--- src/rtl/line_scan_controller.sv ---
// line_scan_controller: steps through a range of lines held in a line_buffer
// and streams each line's pixels out on a valid/ready port.
// Ports: CLK, RESET_N (async, active-low).
//   Control: START, ABORT, FIRST_LINE, LAST_LINE, LINE_STEP.
//   Status: BUSY, DONE, CONFIG_ERROR.
//   Buffer side: INTERESTING_LINE, WHOLE_LINE_READY_FLAG, READ_ADDRESS,
//     BUFFER_DATA, RESET_READY_FLAG.
//   Stream side: OUT_DATA, OUT_LINE, OUT_COLUMN, OUT_LAST, OUT_VALID,
//     OUT_READY.
module line_scan_controller #(
    parameter int LINES        = 3,
    parameter int COLUMNS      = 2,
    parameter int LINE_BITS    = 2,
    parameter int COLUMN_BITS  = 1,
    parameter int DATA_BITS    = 10,
    parameter int READ_LATENCY = 1
) (
    input  logic                   CLK,
    input  logic                   RESET_N,
    input  logic                   START,
    input  logic                   ABORT,
    input  logic [LINE_BITS-1:0]   FIRST_LINE,
    input  logic [LINE_BITS-1:0]   LAST_LINE,
    input  logic [LINE_BITS-1:0]   LINE_STEP,
    output logic                   BUSY,
    output logic                   DONE,
    output logic                   CONFIG_ERROR,
    output logic [LINE_BITS-1:0]   INTERESTING_LINE,
    input  logic                   WHOLE_LINE_READY_FLAG,
    output logic [COLUMN_BITS-1:0] READ_ADDRESS,
    input  logic [DATA_BITS-1:0]   BUFFER_DATA,
    output logic                   RESET_READY_FLAG,
    output logic [DATA_BITS-1:0]   OUT_DATA,
    output logic [LINE_BITS-1:0]   OUT_LINE,
    output logic [COLUMN_BITS-1:0] OUT_COLUMN,
    output logic                   OUT_LAST,
    output logic                   OUT_VALID,
    input  logic                   OUT_READY
);

    localparam logic [LINE_BITS:0]     LINES_W = (LINE_BITS+1)'(LINES);
    localparam logic [COLUMN_BITS-1:0] COL_MAX = COLUMN_BITS'(COLUMNS-1);
    localparam logic [1:0]             LAT     = 2'(READ_LATENCY);

    typedef enum logic [2:0] {
        S_IDLE,
        S_WAIT,
        S_READ,
        S_PRESENT,
        S_RELEASE,
        S_NEXT,
        S_FINISH
    } state_t;

    state_t state_q;
    state_t state_d;

    logic [LINE_BITS-1:0]   line_q;
    logic [LINE_BITS-1:0]   last_q;
    logic [LINE_BITS-1:0]   step_q;
    logic [COLUMN_BITS-1:0] col_q;
    logic [1:0]             lat_q;
    logic [DATA_BITS-1:0]   data_q;
    logic [LINE_BITS-1:0]   oline_q;
    logic [COLUMN_BITS-1:0] ocol_q;
    logic                   olast_q;
    logic                   abort_rel_q;
    logic                   cfg_err_q;

    logic                   range_ok;
    logic                   col_last;
    logic                   lat_done;
    logic                   next_out;
    logic                   abort_hit;
    logic [LINE_BITS:0]     step_eff;
    logic [LINE_BITS:0]     next_line;

    assign range_ok  = (FIRST_LINE <= LAST_LINE) &&
                       ({1'b0, LAST_LINE} < LINES_W);
    assign col_last  = (col_q == COL_MAX);
    assign lat_done  = (lat_q == LAT);
    assign abort_hit = ABORT && (state_q != S_IDLE);

    // Zero stride would never advance, so it behaves as a stride of one.
    // The extra bit keeps the sum from wrapping back into the range.
    assign step_eff  = (step_q == '0) ? (LINE_BITS+1)'(1)
                                      : {1'b0, step_q};
    assign next_line = {1'b0, line_q} + step_eff;
    assign next_out  = (next_line > {1'b0, last_q}) ||
                       (next_line >= LINES_W);

    always_ff @(posedge CLK or negedge RESET_N) begin
        if (!RESET_N) begin
            state_q <= S_IDLE;
        end else begin
            state_q <= state_d;
        end
    end

    always_comb begin
        state_d = state_q;
        if (abort_hit) begin
            state_d = S_IDLE;
        end else begin
            unique case (state_q)
                S_IDLE: begin
                    if (START && !ABORT && range_ok) state_d = S_WAIT;
                end
                S_WAIT: begin
                    if (WHOLE_LINE_READY_FLAG) state_d = S_READ;
                end
                S_READ: begin
                    if (lat_done) state_d = S_PRESENT;
                end
                S_PRESENT: begin
                    if (OUT_READY) state_d = col_last ? S_RELEASE : S_READ;
                end
                S_RELEASE: state_d = S_NEXT;
                S_NEXT:    state_d = next_out ? S_FINISH : S_WAIT;
                S_FINISH:  state_d = S_IDLE;
                default:   state_d = S_IDLE;
            endcase
        end
    end

    always_ff @(posedge CLK or negedge RESET_N) begin
        if (!RESET_N) begin
            line_q      <= '0;
            last_q      <= '0;
            step_q      <= '0;
            col_q       <= '0;
            lat_q       <= '0;
            data_q      <= '0;
            oline_q     <= '0;
            ocol_q      <= '0;
            olast_q     <= 1'b0;
            abort_rel_q <= 1'b0;
            cfg_err_q   <= 1'b0;
        end else begin
            cfg_err_q   <= 1'b0;
            abort_rel_q <= 1'b0;
            if (abort_hit) begin
                // Hand the buffer back so it can capture a fresh line.
                abort_rel_q <= 1'b1;
                col_q       <= '0;
                lat_q       <= '0;
            end else begin
                unique case (state_q)
                    S_IDLE: begin
                        if (START && !ABORT) begin
                            if (range_ok) begin
                                line_q <= FIRST_LINE;
                                last_q <= LAST_LINE;
                                step_q <= LINE_STEP;
                            end else begin
                                cfg_err_q <= 1'b1;
                            end
                        end
                    end
                    S_WAIT: begin
                        if (WHOLE_LINE_READY_FLAG) begin
                            col_q <= '0;
                            lat_q <= '0;
                        end
                    end
                    S_READ: begin
                        if (lat_done) begin
                            data_q  <= BUFFER_DATA;
                            oline_q <= line_q;
                            ocol_q  <= col_q;
                            olast_q <= col_last;
                        end else begin
                            lat_q <= lat_q + 2'd1;
                        end
                    end
                    S_PRESENT: begin
                        if (OUT_READY && !col_last) begin
                            col_q <= col_q + COLUMN_BITS'(1);
                            lat_q <= '0;
                        end
                    end
                    S_NEXT: begin
                        if (!next_out) line_q <= next_line[LINE_BITS-1:0];
                    end
                    default: begin
                    end
                endcase
            end
        end
    end

    assign BUSY             = (state_q != S_IDLE);
    assign DONE             = (state_q == S_FINISH);
    assign CONFIG_ERROR     = cfg_err_q;
    assign INTERESTING_LINE = line_q;
    assign READ_ADDRESS     = (state_q == S_READ || state_q == S_PRESENT)
                              ? col_q : '0;
    assign RESET_READY_FLAG = (state_q == S_RELEASE) || abort_rel_q;
    assign OUT_DATA         = data_q;
    assign OUT_LINE         = oline_q;
    assign OUT_COLUMN       = ocol_q;
    assign OUT_LAST         = olast_q;
    assign OUT_VALID        = (state_q == S_PRESENT);

endmodule

--- config.mk ---
export PLATFORM = ihp-sg13g2
export DESIGN_NAME = line_scan_controller
export DESIGN_NICKNAME = d
export VERILOG_FILES = /design/src/rtl/line_scan_controller.sv
export SDC_FILE = /design/constraint.sdc
export NUM_CORES = 1
export LEC_CHECK = 0
export ABC_AREA = 1
export BUFFER_PORTS_ARGS = -buffer_cell sg13g2_buf_2
export CELL_PAD_IN_SITES_DETAIL_PLACEMENT = 0
export CELL_PAD_IN_SITES_GLOBAL_PLACEMENT = 1
export CORE_ASPECT_RATIO = 1.75
export CORE_UTILIZATION = 30
export DETAILED_ROUTE_END_ITERATION = 6
export HOLD_SLACK_MARGIN = 0.05
export PLACE_DENSITY_LB_ADDON = 0.08
export SYNTH_ARGS = -nofsm -noshare
export SYNTH_HDL_FRONTEND = slang
export SYNTH_SLANG_ARGS = --single-unit
--- constraint.sdc ---
create_clock -name CLK -period 1.18 [get_ports CLK]
set_clock_uncertainty 0.2 [all_clocks]
set_input_delay 0.059 -clock CLK [delete_from_list [all_inputs] [get_ports CLK]]
set_output_delay 0.059 -clock CLK [all_outputs]
set_load 0.01 [all_outputs]
==> results.json, run 1 <==
{
  "drt_iter0_drc": 44,
  "drc_errors": 0,
  "syn_inst": 157,
  "ant_nets": 0,
  "grt_usage": 0.05209,
  "cts_tree": "done",
  "first_pass_iters": 4,
  "violations": "hold timing, setup timing",
  "drive_gt1_frac": 0.3741,
  "num_rows": 31,
  "finalHoldViolations": 2,
  "dp_cells": 235,
  "grt.overflow.total": 0,
  "timing.fmax_ghz": 0.8236,
  "required_ns": 1.06,
  "r2r_cells": 8,
  "numCtsBuffers": 5,
  "r2r_slack_ns": -0.03,
  "slowest_delay_ns": 0.25,
  "slew-limit-headroom": 0.9108,
  "dp_hpwl_mm": 4.649,
  "status": "complete, but fails checks",
  "critPathMostFrequentCell": "nand2_2",
  "io-pin-count": 44,
  "critPathCaptureType": "register",
  "cp_max_fo": 6,
  "ys_warn_count": 1,
  "finalWeightedCongestion": 0.4827,
  "drt-wirelength-per-cell_um": 21.81,
  "cts_sinks": 27,
  "crit_type": "reg2reg",
  "power.leakage_nw": 285.5,
  "drv_fanout": 0,
  "fin_ws_ns": -0.03419,
  "max-vdd-ir-drop_mv": 8.292,
  "hold_path_class": "in2reg",
  "area_delta_synth_final_pct": 48.75,
  "vias": 1428,
  "slew_viol_final": 0,
  "post-route-period-util": 1.029,
  "clockBufferDepth": 2,
  "stdcell_count": 270,
  "fill_cells": 539,
  "ys_types": 25,
  "grt_max_degree": 9,
  "crit_arrival_ns": 1.09,
  "tap_cells": 0,
  "place_ws_ns": -0.1040,
  "clkTransAtPathRegs_ns": 0.05,
  "worstMarginPinSlew_ns": 0.2236,
  "antenna_found_initial": 0,
  "finalSetupViolCount": 5,
  "period_needed_ns": 1.214,
  "critical_path.startpoint_type": "register",
  "syn-cell-area_um2": 2542,
  "avgSynthCellArea_um2": 16.19,
  "grt_first_pass_wirelength_mm": 9.180,
  "crit_slowest_cell": "dfrbpq_2",
  "grt_setup_unrepaired": "true",
  "cp_top_family": "simple AND/OR/NAND/NOR gates",
  "die_y_um": 156.8,
  "clockRootBuffer": "buf_4",
  "worstHoldPathCells": 4,
  "r2r-start": "state_q[1]",
  "worstHoldStart": "FIRST_LINE[0]",
  "clk_latency_ns": 0.20,
  "grt_pass1_vias": 1455,
  "die_w_um": 104.6,
  "port_buffers": 43,
  "ys_ff_latch": 27,
  "fin_nets": 291,
  "fin_hold_ws_ns": -0.02415,
  "syn_nets": 179,
  "drv_cap": 0,
  "core_area_um2": 8099,
  "whs_endpoint": "INTERESTING_LINE[0]",
  "cp.depth": 8,
  "viasPerCell": 5.289,
  "insertedDiodeCount": 0,
  "routed_wl_mm": 5.888,
  "cts_hold_buf": 18,
  "initial_core_util": 0.3138,
  "path_cells": "nor2_2, nand2_2, nand2_2, nand3b_1, nand3_1, buf_1, o21ai_1, nand2_1",
  "r2r-end": "state_q[1]",
  "power_density_nw_per_um2": 966.4,
  "crit_buf_inv": 1,
  "dieArea_um2": 16400,
  "yosysSeqAreaShare": 0.5204,
  "htreeDepth": 2
}
-- power breakdown --
| part | switching, mW | internal, mW |
|---|---|---|
| Combinational | 0.661 | 0.691 |
| Sequential | 0.174 | 1.74 |
| Clock | 0.207 | 0.179 |
| Total | 1.04 | 2.61 |
-- state kept, by name, indices dropped and copies added, names as in the netlist --
signal            cells
INTERESTING_LINE      2
OUT_LINE              2
state_q               3
step_q                2
lat_q                 2
col_last              1
CONFIG_ERROR          1
OUT_LAST              1
last_q                2
OUT_DATA             10
abort_rel_q           1
-- worst register-to-register path, stage delays in order (launching register included) --
cell,delay (ns)
dfrbpq_2,0.25
nor2_2,0.07
nand2_2,0.04
nand2_2,0.05
nand3b_1,0.06
nand3_1,0.16
buf_1,0.11
o21ai_1,0.09
nand2_1,0.08
-- layout make-up --
cell class / instances / area [um^2] / area share
Timing Repair Buffer: 107 / 1065 / 0.2817
Clock inverter: 1 / 5.443 / 0.001440
Clock buffer: 7 / 87.09 / 0.02303
Multi-Input combinational cell: 109 / 1154 / 0.3052
Sequential cell: 27 / 1335 / 0.3532
Inverter: 19 / 134.3 / 0.03551
-- routing by layer --
metal	GRT usage	share of wire	routed length, um
Metal3	0.06536	0.35	2039
Metal2	0.1548	0.63	3715
Metal4	0	0.023	133
Metal5	0	0	0
-- cell usage in the layout, fill, tap and decap left out, drive strengths merged --
| master | instances |
|---|---|
| mux2 | 11 |
| buf | 96 |
| a21o | 1 |
| nor3 | 8 |
| dfrbpq | 27 |
| xor2 | 1 |
| nand2b | 4 |
| nand3 | 7 |
| nand4 | 1 |
| a21oi | 11 |
| inv | 20 |
| nand3b | 2 |
| nor2b | 5 |
| o21ai | 7 |
| nor2 | 13 |
| nand2 | 35 |
| a22oi | 2 |
| dlygate4sd3 | 18 |
| xnor2 | 1 |
-- cells by family (layout without fill, tap and decap cells) --
logic type	count (synthesis)	in the layout	share of synthesized area
buf+inv	21	134	0.06210
xor+xnor	2	2	0.01142
flops	27	27	0.5204
compound gates	21	21	0.07777
mux	11	11	0.08280
simple gates	75	75	0.2455
-- metrics by stage --
step | util | total power, mW | instance area [um^2] | TNS, ns
6_report | 0.4668 | 3.654 | 3781 | -0.07376
5_1_grt | 0.4668 | 3.909 | 3781 | -1.633
4_1_cts | 0.4559 | 3.620 | 3692 | -0.1900
3_5_place_dp | 0.3940 | 3.126 | 3192 | -0.5452
3_3_place_gp | 0.3940 | 3.097 | 3192 | -0.1855
2_1_floorplan | - | 2.537 | 2555 | -0.0003286
-- Yosys cell counts (all sizes together) --
library cell / count / share of area
nor2b: 5 / 0.019
o21ai: 7 / 0.025
a21oi: 11 / 0.039
nand2: 35 / 0.10
inv: 19 / 0.050
nor3: 8 / 0.029
mux2: 11 / 0.083
nand2b: 4 / 0.014
nand3: 7 / 0.025
nand4: 1 / 0.0043
xnor2: 1 / 0.0057
buf: 2 / 0.012
nand3b: 2 / 0.010
nor2: 13 / 0.040
dfrbpq: 27 / 0.52
xor2: 1 / 0.0057
a22oi: 2 / 0.0085
a21o: 1 / 0.0050
-- timing repair --
item,CTS,global route
gates resized for setup,15,20
pin swaps,5,11
setup buffers,7,5
hold endpoints to repair,28,3
endpoints found under the setup margin,13,26
-- worst max path at each step --
stage	endpoint	startpoint
4_1_cts	state_q[1]	state_q[2]
3_3_place_gp	state_q[2]	state_q[2]
6_report	state_q[1]	state_q[1]
5_1_grt	state_q[1]	state_q[1]
2_1_floorplan	OUT_DATA[1]	state_q[2]
3_5_place_dp	state_q[1]	step_q[1]
(Power assumes the default switching activity.)
==> inputs of run 2 (changes only) <==
- BUFFER_PORTS_ARGS: -buffer_cell sg13g2_buf_2 -> -buffer_cell sg13g2_buf_1
- CELL_PAD_IN_SITES_DETAIL_PLACEMENT: 0 -> not set
- CELL_PAD_IN_SITES_GLOBAL_PLACEMENT: 1 -> not set
==> results.json, run 2 (synthesis gave the netlist of run 1 again) <==
{
  "worstHoldPathCells": 4,
  "fin_nets": 298,
  "hold_path_class": "in2reg",
  "insertedDiodeCount": 0,
  "r2r_cells": 8,
  "drc_errors": 0,
  "finalWeightedCongestion": 0.4853,
  "max-vdd-ir-drop_mv": 12.22,
  "final_cell_mix": "buf_1 (84), nand2_1 (24), dfrbpq_1 (21), dlygate4sd3_1 (19), inv_1 (16)",
  "crit_type": "reg2reg",
  "clockRootBuffer": "buf_4",
  "largest_reg_flops": 10,
  "post-route-period-util": 1.063,
  "mostFrequentLayoutCell": "buf_1",
  "worstMarginPinSlew_ns": 0.2167,
  "place_area_um2": 3139,
  "power_density_nw_per_um2": 947.0,
  "path_cells": "buf_1, nor3_2, nand3b_1, buf_1, nand3_1, nor3_2, inv_1, a21oi_2",
  "slowest_delay_ns": 0.24,
  "power.leakage_nw": 288.2,
  "antenna_found_initial": 0,
  "area_delta_synth_final_pct": 49.18,
  "status": "complete, but fails checks",
  "place_ws_ns": -0.1061,
  "initial_core_util": 0.3138,
  "drive_gt1_frac": 0.2036,
  "clkTransAtPathRegs_ns": 0.05,
  "grt.overflow.total": 0,
  "dp_hpwl_mm": 4.336,
  "drv_fanout": 0,
  "required_ns": 1.05,
  "grt_pass1_vias": 1425,
  "core_area_um2": 8099,
  "finalSetupViolCount": 11,
  "grt_max_degree": 9,
  "fin_ws_ns": -0.07383,
  "routed_wl_mm": 5.829,
  "fill_cells": 507,
  "crit_slowest_cell": "dfrbpq_2",
  "period_needed_ns": 1.254,
  "drt-wirelength-per-cell_um": 21.20,
  "slew_viol_final": 0,
  "drt_iter0_drc": 74,
  "port_buffers": 43,
  "stdcell_area_um2": 3792,
  "numCtsBuffers": 5,
  "cp_max_fo": 4,
  "cts_hold_buf": 19,
  "critPathCaptureType": "register",
  "dieArea_um2": 16400,
  "wl_metal3_mm": 2.170,
  "crit_arrival_ns": 1.12,
  "dp_cells": 234,
  "slew-limit-headroom": 0.9136,
  "drv_cap": 0,
  "die_w_um": 104.6,
  "fin_hold_ws_ns": -0.02581,
  "timing.fmax_ghz": 0.7976,
  "clockBufferDepth": 2,
  "critical_path.startpoint_type": "register",
  "stdcell_count": 275,
  "cts_sinks": 27,
  "cts_tree": "done",
  "num_rows": 31,
  "dr_wl_metal4_um": 84,
  "grt_setup_unrepaired": "true",
  "first_pass_iters": 4,
  "vias": 1410,
  "finalHoldViolations": 1,
  "grt_first_pass_wirelength_mm": 9.230,
  "io-pin-count": 44,
  "violations": "hold timing, setup timing",
  "die_y_um": 156.8,
  "tap_cells": 0,
  "viasPerCell": 5.127,
  "ant_nets": 0,
  "wl_metal2_mm": 3.574,
  "htreeDepth": 2,
  "clk_latency_ns": 0.19,
  "grt_usage": 0.05177
}
==> run 2: final timing paths <==
kind | from | endpoint | slack [ns]
max reg2reg | state_q[2] | state_q[2] | -0.07
max in group asynchronous | RESET_N | OUT_LAST | 0.19
min reg2reg | lat_q[1] | lat_q[1] | 0.08
min in group asynchronous | RESET_N | OUT_DATA[6] | 0.30
min | START | CONFIG_ERROR | -0.03
max | state_q[2] | state_q[2] | -0.07
==> run 2: worst max-delay path: cells and delay by family (launching register included) <==
kind,cells,cell delay (ns)
AO/OA/AOI/OAI,1,0.06
buffers and inverters,3,0.24
flip-flops,1,0.24
AND/OR/NAND/NOR,4,0.39
==> run 2: per-stage QoR <==
stage / TNS, ns / power [mW] / utilization
finish: -0.3571 / 3.591 / 0.4682
global route: -1.822 / 3.852 / 0.4682
CTS: -0.1770 / 3.530 / 0.4572
detailed placement: -0.7694 / 3.043 / 0.3875
global placement: -0.4900 / 3.030 / 0.3875
floorplan: -0.0003286 / 2.537 / -
==> run 2: layout make-up <==
class,instances,area [um^2],area share
Clock inverter,1,5.443,0.001435
Multi-Input combinational cell,109,1149,0.3029
Clock buffer,5,72.58,0.01914
Timing Repair Buffer,114,1103,0.2909
Inverter,19,128.8,0.03397
Sequential cell,27,1334,0.3517
==> run 2: timing repair <==
action / CTS / global route
setup buffers: 15 / 4
pin swaps: 13 / 8
hold endpoints to repair: 27 / 1
endpoints found under the setup margin: 21 / 27
resized for setup: 14 / 18
==> run 2: metal layers <==
layer,part of all wire,GRT usage
Metal5,0,0
Metal2,0.61,0.1515
Metal4,0.014,0
Metal3,0.37,0.06670
==> run 2: report_power, final <==
| group | switching, mW | total [mW] | internal, mW |
|---|---|---|---|
| registers | 0.156 | 1.89 | 1.74 |
| clock network | 0.190 | 0.350 | 0.159 |
| logic | 0.680 | 1.35 | 0.666 |
==> inputs of run 3 (changes only) <==
==> constraint.sdc (replaced) <==
create_clock -name CLK -period 1.18 [get_ports CLK]
set_clock_uncertainty 0.2 [all_clocks]
set_input_delay 0.354 -clock CLK [delete_from_list [all_inputs] [get_ports CLK]]
set_output_delay 0.354 -clock CLK [all_outputs]
set_load 0.01 [all_outputs]
==> results.json, run 3 (synthesis gave the netlist of run 1 again) <==
{
  "status": "complete, but fails checks",
  "violations": "setup timing",
  "cts_hold_buf": 0,
  "power.leakage_nw": 289.0,
  "design_power_total_mw": 3.864,
  "dieArea_um2": 16400,
  "ant_nets": 0,
  "crit_arrival_ns": 1.24,
  "tap_cells": 0,
  "r2r_cells": 10,
  "antenna_found_initial": 0,
  "period_needed_ns": 1.353,
  "htreeDepth": 2,
  "r2r-start": "state_q[0]",
  "crit_type": "reg2reg",
  "first_pass_iters": 4,
  "initial_core_util": 0.3138,
  "grt_first_pass_wirelength_mm": 8.604,
  "numCtsBuffers": 5,
  "clk_latency_ns": 0.20,
  "drv_fanout": 0,
  "io-pin-count": 44,
  "slowest_delay_ns": 0.23,
  "critPathCaptureType": "register",
  "dp_hpwl_mm": 4.487,
  "vias": 1353,
  "core_area_um2": 8099,
  "routed_wl_mm": 5.770,
  "insertedDiodeCount": 0,
  "grt.overflow.total": 0,
  "die_w_um": 104.6,
  "power_density_nw_per_um2": 1020,
  "finalWeightedCongestion": 0.5044,
  "place_ws_ns": -0.2526,
  "hold_path_class": "reg2reg",
  "whs_endpoint": "lat_q[1]",
  "worstMarginPinSlew_ns": 0.1851,
  "post-route-period-util": 1.147,
  "cts_sinks": 27,
  "drv_cap": 0,
  "finalSetupViolCount": 17,
  "grt_setup_unrepaired": "true",
  "worstHoldStart": "lat_q[1]",
  "grt_usage": 0.04901,
  "max-vdd-ir-drop_mv": 7.808,
  "fin_nets": 291,
  "mostFrequentLayoutCell": "buf_1",
  "drc_errors": 0,
  "clockBufferDepth": 2,
  "worstHoldPathCells": 1,
  "required_ns": 1.07,
  "slew_viol_final": 0,
  "cts_tree": "done",
  "clockRootBuffer": "buf_4",
  "num_rows": 31,
  "die_y_um": 156.8,
  "drive_gt1_frac": 0.2889,
  "grt_max_degree": 9,
  "fin_hold_ws_ns": 0.08477,
  "fill_cells": 516,
  "timing.fmax_ghz": 0.7390,
  "r2r-end": "state_q[0]",
  "area_delta_synth_final_pct": 48.96,
  "port_buffers": 43,
  "grt_pass1_vias": 1336,
  "crit_buf_inv": 4,
  "slew-limit-headroom": 0.9262,
  "drt_iter0_drc": 62,
  "viasPerCell": 5.011,
  "fin_ws_ns": -0.1732,
  "largest_reg_flops": 10,
  "r2r_slack_ns": -0.17,
  "cp_top_family": "simple AND/OR/NAND/NOR gates",
  "critical_path.startpoint_type": "register",
  "cp_max_fo": 4,
  "finalHoldViolations": 0,
  "drt-wirelength-per-cell_um": 21.37,
  "path_cells": "inv_4, buf_8, nor3_2, buf_1, nand3b_1, buf_1, nand3_1, nor2_1, nand3_1, nand2b_1",
  "crit_slowest_cell": "dfrbpq_2",
  "clkTransAtPathRegs_ns": 0.05,
  "final_cell_mix": "buf_1 (86), nand2_1 (24), dfrbpq_1 (21), inv_1 (15), buf_8 (14)"
}
==> run 3: through the flow <==
step,setup TNS (ns),util,cell area (um^2),instances
after floorplan,-0.07610,-,2567,157
after global placement,-3.274,0.4052,3282,248
after detailed placement,-3.639,0.4052,3282,248
after CTS,-1.491,0.4362,3533,260
after global routing,-2.869,0.4675,3787,270
final,-1.586,0.4675,3787,270
==> run 3: how the worst max path moves through the flow <==
stage	startpoint	endpoint	cells after the start
final	state_q[0]	state_q[0]	10
after global routing	state_q[0]	state_q[0]	10
after CTS	state_q[1]	OUT_VALID	4
after detailed placement	ABORT	lat_q[1]	8
after global placement	ABORT	lat_q[1]	8
after floorplan	START	INTERESTING_LINE[1]	7
==> run 3: where the power goes <==
group	switching, mW	internal, mW	total [mW]
registers	0.156	1.74	1.89
logic	0.735	0.846	1.58
clock network	0.210	0.179	0.389
==> run 3: area by class of cell <==
type / count / area [um^2] / share of cell area
flip-flops and latches: 27 / 1334 / 0.3522
multi-input cells: 109 / 1196 / 0.3158
inverters: 19 / 137.9 / 0.03642
clock buffers: 7 / 87.09 / 0.02300
repair buffers: 107 / 1027 / 0.2712
clock inverters: 1 / 5.443 / 0.001437
==> run 3: worst reg2reg max path, stage delays in order (launching register included) <==
cell      delay (ns)
dfrbpq_2        0.23
inv_4           0.04
buf_8           0.07
nor3_2          0.12
buf_1           0.10
nand3b_1        0.14
buf_1           0.11
nand3_1         0.07
nor2_1          0.05
nand3_1         0.05
nand2b_1        0.05
==> run 3: timing repair <==
item	in CTS	in global routing
endpoints found under the hold margin	0	0
setup buffers	5	10
resized for setup	22	35
pin swaps	9	14
setup endpoints to repair	24	29
==> run 3: routing by layer <==
layer / up-vias / GRT usage / wire length [um]
Metal1: 756 / - / -
Metal2: 578 / 0.1375 / 3491
Metal5: - / 0 / 0
Metal3: 19 / 0.06380 / 2094
Metal4: 0 / 0.005070 / 183
